[config.mk]
export PLATFORM = asap7
export DESIGN_NAME = timer_counter
export DESIGN_NICKNAME = d
export VERILOG_FILES = /design/src/rtl/timer_counter.sv
export SDC_FILE = /design/constraint.sdc
export NUM_CORES = 1
export LEC_CHECK = 0
export BUFFER_PORTS_ARGS = -buffer_cell BUFx4_ASAP7_75t_R
export CORE_MARGIN = 1.2
export CORE_UTILIZATION = 45
export CORNER = BC
export DETAILED_ROUTE_END_ITERATION = 8
export PLACE_DENSITY = 0.67
export SYNTH_ARGS = -nofsm -noshare
export SYNTH_HDL_FRONTEND = slang
export SYNTH_SLANG_ARGS = --single-unit
export TNS_END_PERCENT = 30
[constraint.sdc]
# times in ps, capacitances in fF
create_clock -name clk -period 239 [get_ports clk]
set_input_delay 35.85 -clock clk [delete_from_list [all_inputs] [get_ports clk]]
set_output_delay 35.85 -clock clk [all_outputs]
set_load 2 [all_outputs]
[src/rtl/timer_counter.sv]
// timer_counter: register-mapped down-counter with one-shot / auto-reload modes and a maskable irq.
// Define TIMER_COUNTER_PRESCALE_EN to add the 8-bit tick prescaler at addr 3.
module timer_counter #(
    parameter int CNT_W = 32
) (
    input  logic        clk,
    input  logic        reset,
    input  logic [1:0]  addr,
    input  logic        we,
    input  logic [31:0] datain,
    output logic [31:0] dataout,
    output logic        irq,
    output logic [1:0]  dbg_state
);

    typedef enum logic [1:0] {
        IDLE = 2'd0,
        LOAD = 2'd1,
        CNT  = 2'd2,
        INT  = 2'd3
    } state_t;

    localparam logic [1:0] ADDR_CTRL     = 2'd0;
    localparam logic [1:0] ADDR_PRESET   = 2'd1;
    localparam logic [1:0] ADDR_COUNT    = 2'd2;
    localparam logic [1:0] ADDR_PRESCALE = 2'd3;

    state_t           state_q, state_d;
    logic             en_q, en_d;
    logic [1:0]       mode_q, mode_d;
    logic             im_q, im_d;
    logic [CNT_W-1:0] preset_q, preset_d;
    logic [CNT_W-1:0] count_q, count_d;
    logic             irq_flag_q, irq_flag_d;
    logic             irq_q, irq_d;

    logic ctrl_wr;
    logic preset_wr;
    logic tick;
    logic terminal;
    logic auto_reload;

    assign ctrl_wr   = we && (addr == ADDR_CTRL);
    assign preset_wr = we && (addr == ADDR_PRESET);

`ifdef TIMER_COUNTER_PRESCALE_EN
    logic [7:0] prescale_q, prescale_d;
    logic [7:0] div_q, div_d;

    // >= rather than == so a smaller PRESCALE written mid-count cannot make the divider wrap.
    assign tick = (div_q >= prescale_q);

    always_comb begin
        prescale_d = prescale_q;
        div_d      = 8'd0;
        if (we && (addr == ADDR_PRESCALE)) begin
            prescale_d = datain[7:0];
        end
        if ((state_q == CNT) && (state_d == CNT) && !tick) begin
            div_d = div_q + 8'd1;
        end
    end

    always_ff @(posedge clk or negedge reset) begin
        if (!reset) begin
            prescale_q <= 8'd0;
            div_q      <= 8'd0;
        end else begin
            prescale_q <= prescale_d;
            div_q      <= div_d;
        end
    end
`else
    assign tick = 1'b1;
`endif

    assign terminal = tick && (count_q <= CNT_W'(1));

    // Register writes are applied first; the FSM then reacts to the post-write EN so that
    // a same-cycle disable beats a terminal tick.
    always_comb begin
        en_d        = ctrl_wr ? datain[0] : en_q;
        mode_d      = ctrl_wr ? datain[2:1] : mode_q;
        im_d        = ctrl_wr ? datain[3] : im_q;
        preset_d    = preset_wr ? datain[CNT_W-1:0] : preset_q;
        count_d     = count_q;
        state_d     = state_q;
        irq_flag_d  = irq_flag_q;
        auto_reload = (mode_d == 2'd1);

        if ((state_q != IDLE) && !en_d) begin
            state_d = IDLE;
        end else begin
            case (state_q)
                IDLE: begin
                    if (en_q) begin
                        state_d = LOAD;
                    end
                end
                LOAD: begin
                    count_d = preset_q;
                    state_d = CNT;
                end
                CNT: begin
                    if (terminal) begin
                        count_d    = '0;
                        state_d    = INT;
                        irq_flag_d = 1'b1;
                    end else if (tick) begin
                        count_d = count_q - CNT_W'(1);
                    end
                end
                INT: begin
                    if (auto_reload) begin
                        state_d    = LOAD;
                        irq_flag_d = 1'b0;
                    end else begin
                        state_d = IDLE;
                        if (!ctrl_wr) begin
                            en_d = 1'b0;
                        end
                    end
                end
                default: begin
                    state_d = IDLE;
                end
            endcase
        end

        if (ctrl_wr || preset_wr) begin
            irq_flag_d = 1'b0;
        end
        // Built from next-state values so irq tracks irq_flag & IM with no extra cycle.
        irq_d = irq_flag_d & im_d;
    end

    always_ff @(posedge clk or negedge reset) begin
        if (!reset) begin
            state_q    <= IDLE;
            en_q       <= 1'b0;
            mode_q     <= 2'd0;
            im_q       <= 1'b0;
            preset_q   <= '0;
            count_q    <= '0;
            irq_flag_q <= 1'b0;
            irq_q      <= 1'b0;
        end else begin
            state_q    <= state_d;
            en_q       <= en_d;
            mode_q     <= mode_d;
            im_q       <= im_d;
            preset_q   <= preset_d;
            count_q    <= count_d;
            irq_flag_q <= irq_flag_d;
            irq_q      <= irq_d;
        end
    end

    always_comb begin
        dataout = 32'd0;
        case (addr)
            ADDR_CTRL:   dataout = {28'd0, im_q, mode_q, en_q};
            ADDR_PRESET: dataout = 32'(preset_q);
            ADDR_COUNT:  dataout = 32'(count_q);
            ADDR_PRESCALE: begin
`ifdef TIMER_COUNTER_PRESCALE_EN
                dataout = {24'd0, prescale_q};
`else
                dataout = 32'd0;
`endif
            end
            default: dataout = 32'd0;
        endcase
    end

    assign irq       = irq_q;
    assign dbg_state = state_q;

endmodule

==> impl_metrics.tcl, run 1 <==
set metrics [dict create \
    drv_cap 0 \
    cts.repair.resized 0 \
    yosysWarnings 1 \
    power_frac_comb_pct 55.4 \
    final_area_um2 83.1 \
    htreeDepth 3 \
    startpoint_type "register" \
    num_antenna_cells 0 \
    tns_ps 0 \
    dieArea_um2 213 \
    placed_area_um2 81.3 \
    cp_data_required_time_ps 284 \
    num_vias 5128 \
    p_sw_share_pct 42.6 \
    startpoint "count_q[7]" \
    setup_ws_ps 17.1 \
    grt_pass1_wl_um 2440 \
    finalHoldViolCount 0 \
    max_freq_mhz 4510 \
    wl_per_cell_um 2.05 \
    synth_area_leader_cell "DFFASRHQNx1" \
    setup_violations 0 \
    dr.first_iter.drc_count 128 \
    maxSlewHeadroom_pct 51.4 \
    rsz0062_at_grt "false" \
    hold_start "datain[19]" \
    cts_sinks 72 \
    hold_depth 2 \
    cp_slowest_cell "DFFASRHQNx1" \
    end_kind "register" \
    cp_max_fo 10 \
    die_w_um 14.6 \
    wl_um 1490 \
    root_buffer "BUFx4" \
    syn_to_final_growth_pct 24.2 \
    fin_skew_ps 2.91 \
    critPathTopFamily "compound AO/OA/AOI/OAI gates" \
    worst_pin_slew_ps 156 \
    via_per_inst 7.05 \
    track_usage_pct 8.89 \
    synth_area_leaders "DFFASRHQNx1 41%, OAI22x1 8.3%, AO21x1 6.1%, AO22x1 4.5%, NOR2x1 4.1%" \
    num_io_pins 72 \
    grt_pass1_vias 4837 \
    power.ir.vdd_worst_mv 7.07 \
    p_leak_nw 39.4 \
    synth_area_um2 66.9 \
    max_stage_delay_ps 50 \
    intPower_mw 1.28 \
    rows 44 \
    crit_chain "AND4x2 > AND3x4 > AO31x2 > BUFx6f > AOI221x1 > AO221x1" \
    drive_gt1_share_pct 29.3 \
    dieHeight_um 14.6 \
    fin_crit_ps 222 \
    pre_cts_slack_ps 23.2 \
    cp.arrival_ps 267 \
    initial_core_util_pct 46.4 \
    synthCells 463 \
    min_period_over_period_pct 92.8 \
    antenna_left 0 \
    pwr-share-seq_pct 31.5 \
    hold_path.class "input port to register" \
    ys_types 42 \
    power_frac_clock_pct 13.1 \
    path_class "register to register" \
    r2r_end "count_q[17]" \
    layout_common_cells "80 x BUFx4, 72 x DFFASRHQNx1, 72 x TIEHIx1" \
    cts_made_buffers 9 \
    cts.reportedPaths.clkPinSlew_ps 19 \
    layout_commonest_cell "BUFx4" \
    ys_seq_area_share_pct 40.8 \
    layout.nets 671 \
    core_area_um2 144 \
    fill_cells 774 \
    power.density_nw_per_um2 26900 \
    yosys.area.top_type_share_pct 40.8 \
    switching_power_uw 951 \
    timing.rr.start "count_q[7]" \
    cts_tree "built" \
    drcViolationCount 0 \
    cts_max_path_buffers 2 \
    firstDrtPassIters 4 \
    hold_path_end "preset_q[19]" \
    reg2reg_depth 6 \
    cts_hold_buf 0 \
    overflow 0 \
    ff2ff_setup_slack_ps 17 \
    status "finished clean" \
    grt_max_degree 73 \
    syn_area_per_cell_um2 0.145 \
    insertion_delay_ps 48 \
    place_congestion 0.560 \
    critPathBufInv 1 \
    io_buffer_count 71 \
    ys_ff_latch 72 \
    postCtsSetupRepairBufs 0 \
    drv_slew 0 \
    hpwl_um 1110 \
]
==> cell type report <==
| class | count | area, um2 | area share, % |
|---|---|---|---|
| Multi-Input combinational cell | 298 | 34.0 | 40.9 |
| Tie cell | 72 | 3.15 | 3.79 |
| Clock inverter | 6 | 0.539 | 0.649 |
| Tap cell | 88 | 2.57 | 3.09 |
| Sequential cell | 72 | 27.3 | 32.8 |
| Inverter | 58 | 2.60 | 3.12 |
| Timing Repair Buffer | 123 | 12.0 | 14.4 |
| Clock buffer | 10 | 0.991 | 1.19 |
==> how the worst max path moves through the flow <==
| stage | to | cells past startpoint |
|---|---|---|
| 2_1_floorplan | count_q[23] | 6 |
| 3_3_place_gp | count_q[17] | 6 |
| 3_5_place_dp | count_q[18] | 6 |
| 4_1_cts | count_q[18] | 6 |
| 5_1_grt | count_q[18] | 6 |
| 6_report | count_q[17] | 6 |
==> cells in the mapped netlist (all sizes together) <==
library cell   n
TIEHI          1
XOR2           1
NAND2         14
AND2          15
OAI21         19
NOR3           1
OA31           3
AND4          18
OR3            7
AND3          21
AOI211         2
BUF           34
AO22          24
AO221          3
AOI21          2
AND5           7
NOR2          31
AO32          14
OR2            5
AOI22          2
AOI221         3
OA21           6
INV           58
DFFASRHQN     72
OA211          2
NAND3          5
AO21          48
AO31           4
OAI22         38
OR4            3
==> kinds of logic (layout without fill, tap and decap cells) <==
family | after synthesis | count (layout) | share of synthesized area (%)
simple gates | 127 | 127 | 18.9
compound gates | 170 | 170 | 31.6
buf+inv | 92 | 197 | 8.41
other cells | 1 | 72 | 0.0654
flops | 72 | 72 | 40.8
xor+xnor | 1 | 1 | 0.240
==> metrics by stage <==
stage / cells / power, mW / utilization [%] / hold WS [ps]
2_1_floorplan: 534 / 1.62 / - / 18.9
3_3_place_gp: 708 / 1.93 / 56.4 / 42.2
3_5_place_dp: 708 / 1.94 / 56.4 / 42.8
4_1_cts: 724 / 2.23 / 57.4 / 1.99
5_1_grt: 727 / 2.31 / 57.6 / 0.0365
6_report: 727 / 2.23 / 57.6 / 3.23
==> state kept, by name, summed over array words and instances, names as in the netlist <==
| signal | flops |
|---|---|
| count_q | 32 |
| dbg_state | 2 |
| en_q | 1 |
| im_q | 1 |
| irq | 1 |
| irq_flag_q | 1 |
| mode_q | 2 |
| preset_q | 32 |
==> power by group through the flow <==
stage	registers [mW]	clock network, mW	logic, mW
4_1_cts	0.703	0.297	1.23
3_3_place_gp	0.712	0	1.22
6_report	0.703	0.293	1.24
5_1_grt	0.712	0.312	1.29
2_1_floorplan	0.775	0	0.843
3_5_place_dp	0.714	0	1.23
==> metal layers <==
metal / GRT usage (%) / wire (um)
M6: 0 / 0
M4: 3.07 / 150
M5: 2.23 / 41
M7: 0 / 0
M3: 17.2 / 708
M2: 21.0 / 590
No activity file was read; power rests on OpenSTA's default activity.
==> inputs of run 2 (changes only) <==
--- a/config.mk
+++ b/config.mk
@@ -7,10 +7,10 @@
 export LEC_CHECK = 0
 export BUFFER_PORTS_ARGS = -buffer_cell BUFx4_ASAP7_75t_R
 export CORE_MARGIN = 1.2
-export CORE_UTILIZATION = 45
+export CORE_UTILIZATION = 59
 export CORNER = BC
 export DETAILED_ROUTE_END_ITERATION = 8
-export PLACE_DENSITY = 0.67
+export PLACE_DENSITY = 0.83
 export SYNTH_ARGS = -nofsm -noshare
 export SYNTH_HDL_FRONTEND = slang
 export SYNTH_SLANG_ARGS = --single-unit
==> impl_metrics.tcl, run 2 (synthesis results as in run 1) <==
set metrics [dict create \
    num_io_pins 72 \
    rsz0062_at_grt "false" \
    layout.nets 691 \
    cts.reportedPaths.clkPinSlew_ps 27 \
    drv_slew 0 \
    dieHeight_um 13.1 \
    io_buffer_count 71 \
    startpoint_type "register" \
    timing.rr.start "dbg_state[1]" \
    final_cells 735 \
    drive_gt1_share_pct 31.4 \
    fill_cells 544 \
    cts_sinks 72 \
    grt_max_degree 73 \
    critPathTopFamily "compound AO/OA/AOI/OAI gates" \
    cp_data_required_time_ps 274 \
    hold_start "datain[0]" \
    tns_ps 0 \
    multiInputGateArea_um2 34.0 \
    grt_pass1_wl_um 2320 \
    place_congestion 0.584 \
    cts_made_buffers 9 \
    cts_tree "built" \
    startpoint "dbg_state[1]" \
    crit_chain "XOR2x2 > OA31x2 > NAND2x2 > INVx3 > BUFx6f > AO32x1 > AO21x2" \
    dieArea_um2 170 \
    overflow 0 \
    postCtsSetupRepairBufs 0 \
    p_leak_nw 39.7 \
    path_class "register to register" \
    power.ir.vdd_worst_mv 10.7 \
    num_vias 5241 \
    rows 38 \
    grt_pass1_vias 4823 \
    syn_to_final_growth_pct 25.5 \
    drv_cap 0 \
    status "finished clean" \
    max_freq_mhz 4500 \
    fin_crit_ps 222 \
    fin_util_pct 77.3 \
    wl_per_cell_um 1.99 \
    min_period_over_period_pct 92.9 \
    hold_path.class "input port to register" \
    dr.first_iter.drc_count 160 \
    drcViolationCount 0 \
    hpwl_um 1070 \
    hold_ws_ps 4.22 \
    antenna_left 0 \
    power.density_nw_per_um2 26100 \
    cp.arrival_ps 258 \
    die_w_um 13.1 \
    num_antenna_cells 0 \
    cp_slowest_cell "DFFASRHQNx1" \
    dpl.cell_count 689 \
    seq_area_um2 27.3 \
    final_area_um2 84.0 \
    setup_violations 0 \
    maxSlewHeadroom_pct 54.6 \
    root_buffer "BUFx2" \
    via_per_inst 7.13 \
    core_area_um2 109 \
    setup_ws_ps 16.9 \
    critPathBufInv 2 \
    fin_skew_ps 4.66 \
    reg.largest.list "count_q (32), preset_q (32)" \
    end_kind "register" \
    placed_area_um2 80.4 \
    pre_cts_slack_ps 25.7 \
    cp_max_fo 27 \
    htreeDepth 3 \
    finalHoldViolCount 0 \
    max_stage_delay_ps 54 \
    track_usage_pct 10.7 \
    cts.repair.resized 0 \
    initial_core_util_pct 61.6 \
    firstDrtPassIters 4 \
    worst_pin_slew_ps 145 \
    power_mw 2.20 \
    wl_um 1460 \
    insertion_delay_ps 49 \
    layout_common_cells "72 x DFFASRHQNx1, 72 x TIEHIx1, 71 x BUFx4" \
    cts_max_path_buffers 2 \
]
==> run 2: cell count changes in the layout (fill, tap and decap cells not counted) <==
cell    change
BUFx8       +1
BUFx12      +1
INVx4       -1
INVx5       -3
BUFx3       -7
BUFx4       -9
BUFx2      +38
==> run 2: power breakdown <==
part	internal, mW	switching (mW)	leakage, nW	total (mW)
combinational	0.571	0.641	30.6	1.21
sequential	0.581	0.128	8.17	0.709
clock	0.117	0.157	1.00	0.274
==> run 2: area by class of cell <==
| class | count | share of cell area (%) |
|---|---|---|
| multi-input combinational | 298 | 40.4 |
| sequential | 72 | 32.5 |
| timing repair buffer | 143 | 15.9 |
| tie | 72 | 3.75 |
| inverter | 58 | 3.09 |
| tap | 76 | 2.64 |
| clock buffer | 14 | 1.53 |
| clock inverter | 2 | 0.174 |
==> run 2: routing by layer <==
layer / routed length, um / GRT usage (%) / vias up / part of all wire (%)
M2: 498 / 24.5 / 2851 / 34
M4: 202 / 4.20 / 42 / 14
M3: 726 / 21.3 / 357 / 50
M1: - / - / 1991 / -
M7: 0 / 0 / - / 0
M5: 31 / 2.44 / 0 / 2.1
M6: 0 / 0 / 0 / 0
==> run 2: worst paths after layout <==
kind | endpoint | cells past startpoint | slack [ps]
worst max-delay path | count_q[22] | 7 | 17
worst min-delay path | en_q | 2 | 4
worst max register to register | count_q[22] | 7 | 17
worst min register to register | mode_q[0] | 1 | 45
max in group asynchronous | count_q[16] | 1 | 193
min in group asynchronous | preset_q[6] | 1 | 5
==> run 2: worst reg2reg max path, stage by stage, from the launching register on <==
cell         delay, ps
DFFASRHQNx1         54
XOR2x2              29
OA31x2              30
NAND2x2             11
INVx3               14
BUFx6f              25
AO32x1              33
AO21x2              13
==> run 2: timing repair <==
action	4_1_cts	5_1_grt
setup endpoints to repair	0	0
endpoints found under the hold margin	0	30
hold buffers	0	30
==> inputs of run 3 (changes only) <==
--- a/config.mk
+++ b/config.mk
@@ -5,7 +5,7 @@
 export SDC_FILE = /design/constraint.sdc
 export NUM_CORES = 1
 export LEC_CHECK = 0
-export BUFFER_PORTS_ARGS = -buffer_cell BUFx4_ASAP7_75t_R
+export BUFFER_PORTS_ARGS = -buffer_cell BUFx2_ASAP7_75t_R
 export CORE_MARGIN = 1.2
 export CORE_UTILIZATION = 59
 export CORNER = BC
==> constraint.sdc (replaced) <==
# times in ps, capacitances in fF
create_clock -name clk -period 239 [get_ports clk]
set_input_delay 35.85 -clock clk [delete_from_list [all_inputs] [get_ports clk]]
set_output_delay 35.85 -clock clk [all_outputs]
set_load 10 [all_outputs]
==> impl_metrics.tcl, run 3 (synthesis results as in run 1) <==
set metrics [dict create \
    initial_core_util_pct 61.6 \
    ff2ff_setup_slack_ps 15 \
    wl_per_cell_um 2.00 \
    num_antenna_cells 0 \
    reg.largest.list "count_q (32), preset_q (32)" \
    placed_area_um2 78.9 \
    cp.arrival_ps 268 \
    wl_um 1490 \
    setup_violations 0 \
    status "finished clean" \
    cp_data_required_time_ps 283 \
    grt_max_degree 36 \
    cts_sinks 72 \
    wl_m3_um 736 \
    rsz0062_at_grt "false" \
    drt-m2-wl_um 502 \
    drv_slew 0 \
    max_freq_mhz 4460 \
    cts_tree "built" \
    dieArea_um2 170 \
    core_area_um2 109 \
    tns_ps 0 \
    finalHoldViolCount 0 \
    track_usage_pct 10.9 \
    rows 38 \
    path_class "register to register" \
    insertion_delay_ps 47 \
    grt_pass1_vias 4962 \
    worst_pin_slew_ps 103 \
    max_stage_delay_ps 53 \
    fin_crit_ps 224 \
    postCtsSetupRepairBufs 0 \
    dieHeight_um 13.1 \
    cts.reportedPaths.clkPinSlew_ps 26 \
    via_per_inst 7.36 \
    drv_cap 0 \
    min_period_over_period_pct 93.8 \
    cts_max_path_buffers 2 \
    power.ir.vdd_worst_mv 12.2 \
    antenna_left 0 \
    layout_common_cells "113 x BUFx2, 72 x DFFASRHQNx1, 72 x TIEHIx1" \
    layout.nets 700 \
    cts_made_buffers 9 \
    grt_pass1_wl_um 2400 \
    power.density_nw_per_um2 28700 \
    htreeDepth 3 \
    cp_max_fo 13 \
    power_mw 2.39 \
    startpoint_type "register" \
    critPathTopFamily "compound AO/OA/AOI/OAI gates" \
    firstDrtPassIters 4 \
    setup_ws_ps 14.7 \
    syn_to_final_growth_pct 24.3 \
    crit_chain "AND4x2 > AND3x4 > AO31x2 > BUFx6f > AOI221x1 > AO221x1" \
    p_leak_nw 38.8 \
    layout_commonest_cell "BUFx2" \
    hold_ws_ps 8.65 \
    end_kind "register" \
    drive_gt1_share_pct 32.3 \
    drcViolationCount 0 \
    place_congestion 0.587 \
    die_w_um 13.1 \
    maxSlewHeadroom_pct 67.9 \
    overflow 0 \
    io_buffer_count 71 \
    final_area_um2 83.2 \
    num_vias 5475 \
    route.m4.wl_um 207 \
    fin_skew_ps 3.56 \
    critPathBufInv 1 \
    num_io_pins 72 \
    root_buffer "BUFx2" \
    cp_slowest_cell "DFFASRHQNx1" \
    hold_path.class "input port to async pin" \
    hpwl_um 1120 \
    pre_cts_slack_ps 21.1 \
    dr.first_iter.drc_count 170 \
]
## run 3: cell count changes in the layout (fill, tap and decap cells not counted), sizes merged
cell and change:
BUF +11, INV -2
## run 3: timing repair
action	CTS	global route
gates resized for setup	0	0
hold buffers	30	2
hold endpoints to repair	34	3
## run 3: cell type report
| type | instances | area [um2] |
|---|---|---|
| multi-input cells | 298 | 34.0 |
| flip-flops and latches | 72 | 27.3 |
| fillers | 541 | 25.4 |
| repair buffers | 152 | 12.0 |
| tie cells | 72 | 3.15 |
| inverters | 58 | 2.60 |
| well taps | 76 | 2.22 |
| clock buffers | 16 | 1.95 |
## run 3: final timing paths
| kind | end | cells past startpoint | from |
|---|---|---|---|
| max reg2reg | count_q[17] | 6 | count_q[7] |
| min reg2reg | mode_q[0] | 1 | mode_q[0] |
| min in group clk | preset_q[12] | 3 | datain[12] |
| max | count_q[17] | 6 | count_q[7] |
| min | preset_q[5] | 2 | reset |
| max in group asynchronous | preset_q[16] | 3 | reset |
## run 3: routing by layer
| layer | GRT usage (%) | share of wire (%) |
|---|---|---|
| M7 | 0 | 0 |
| M6 | 0 | 0 |
| M5 | 3.17 | 2.8 |
| M4 | 2.87 | 14 |
| M3 | 22.1 | 49 |
| M2 | 25.3 | 34 |
## run 3: power breakdown
| part | switching (mW) | total (mW) | internal, mW |
|---|---|---|---|
| combinational | 0.771 | 1.33 | 0.557 |
| clock | 0.158 | 0.354 | 0.196 |
| sequential | 0.126 | 0.707 | 0.581 |
| total | 1.06 | 2.39 | 1.33 |
## run 3: metrics by stage
step / util [%] / instances
after detailed placement: 72.7 / 696
after CTS: 76.5 / 742
after global placement: 72.7 / 696
after global routing: 76.6 / 744
final: 76.6 / 744
after floorplan: - / 534
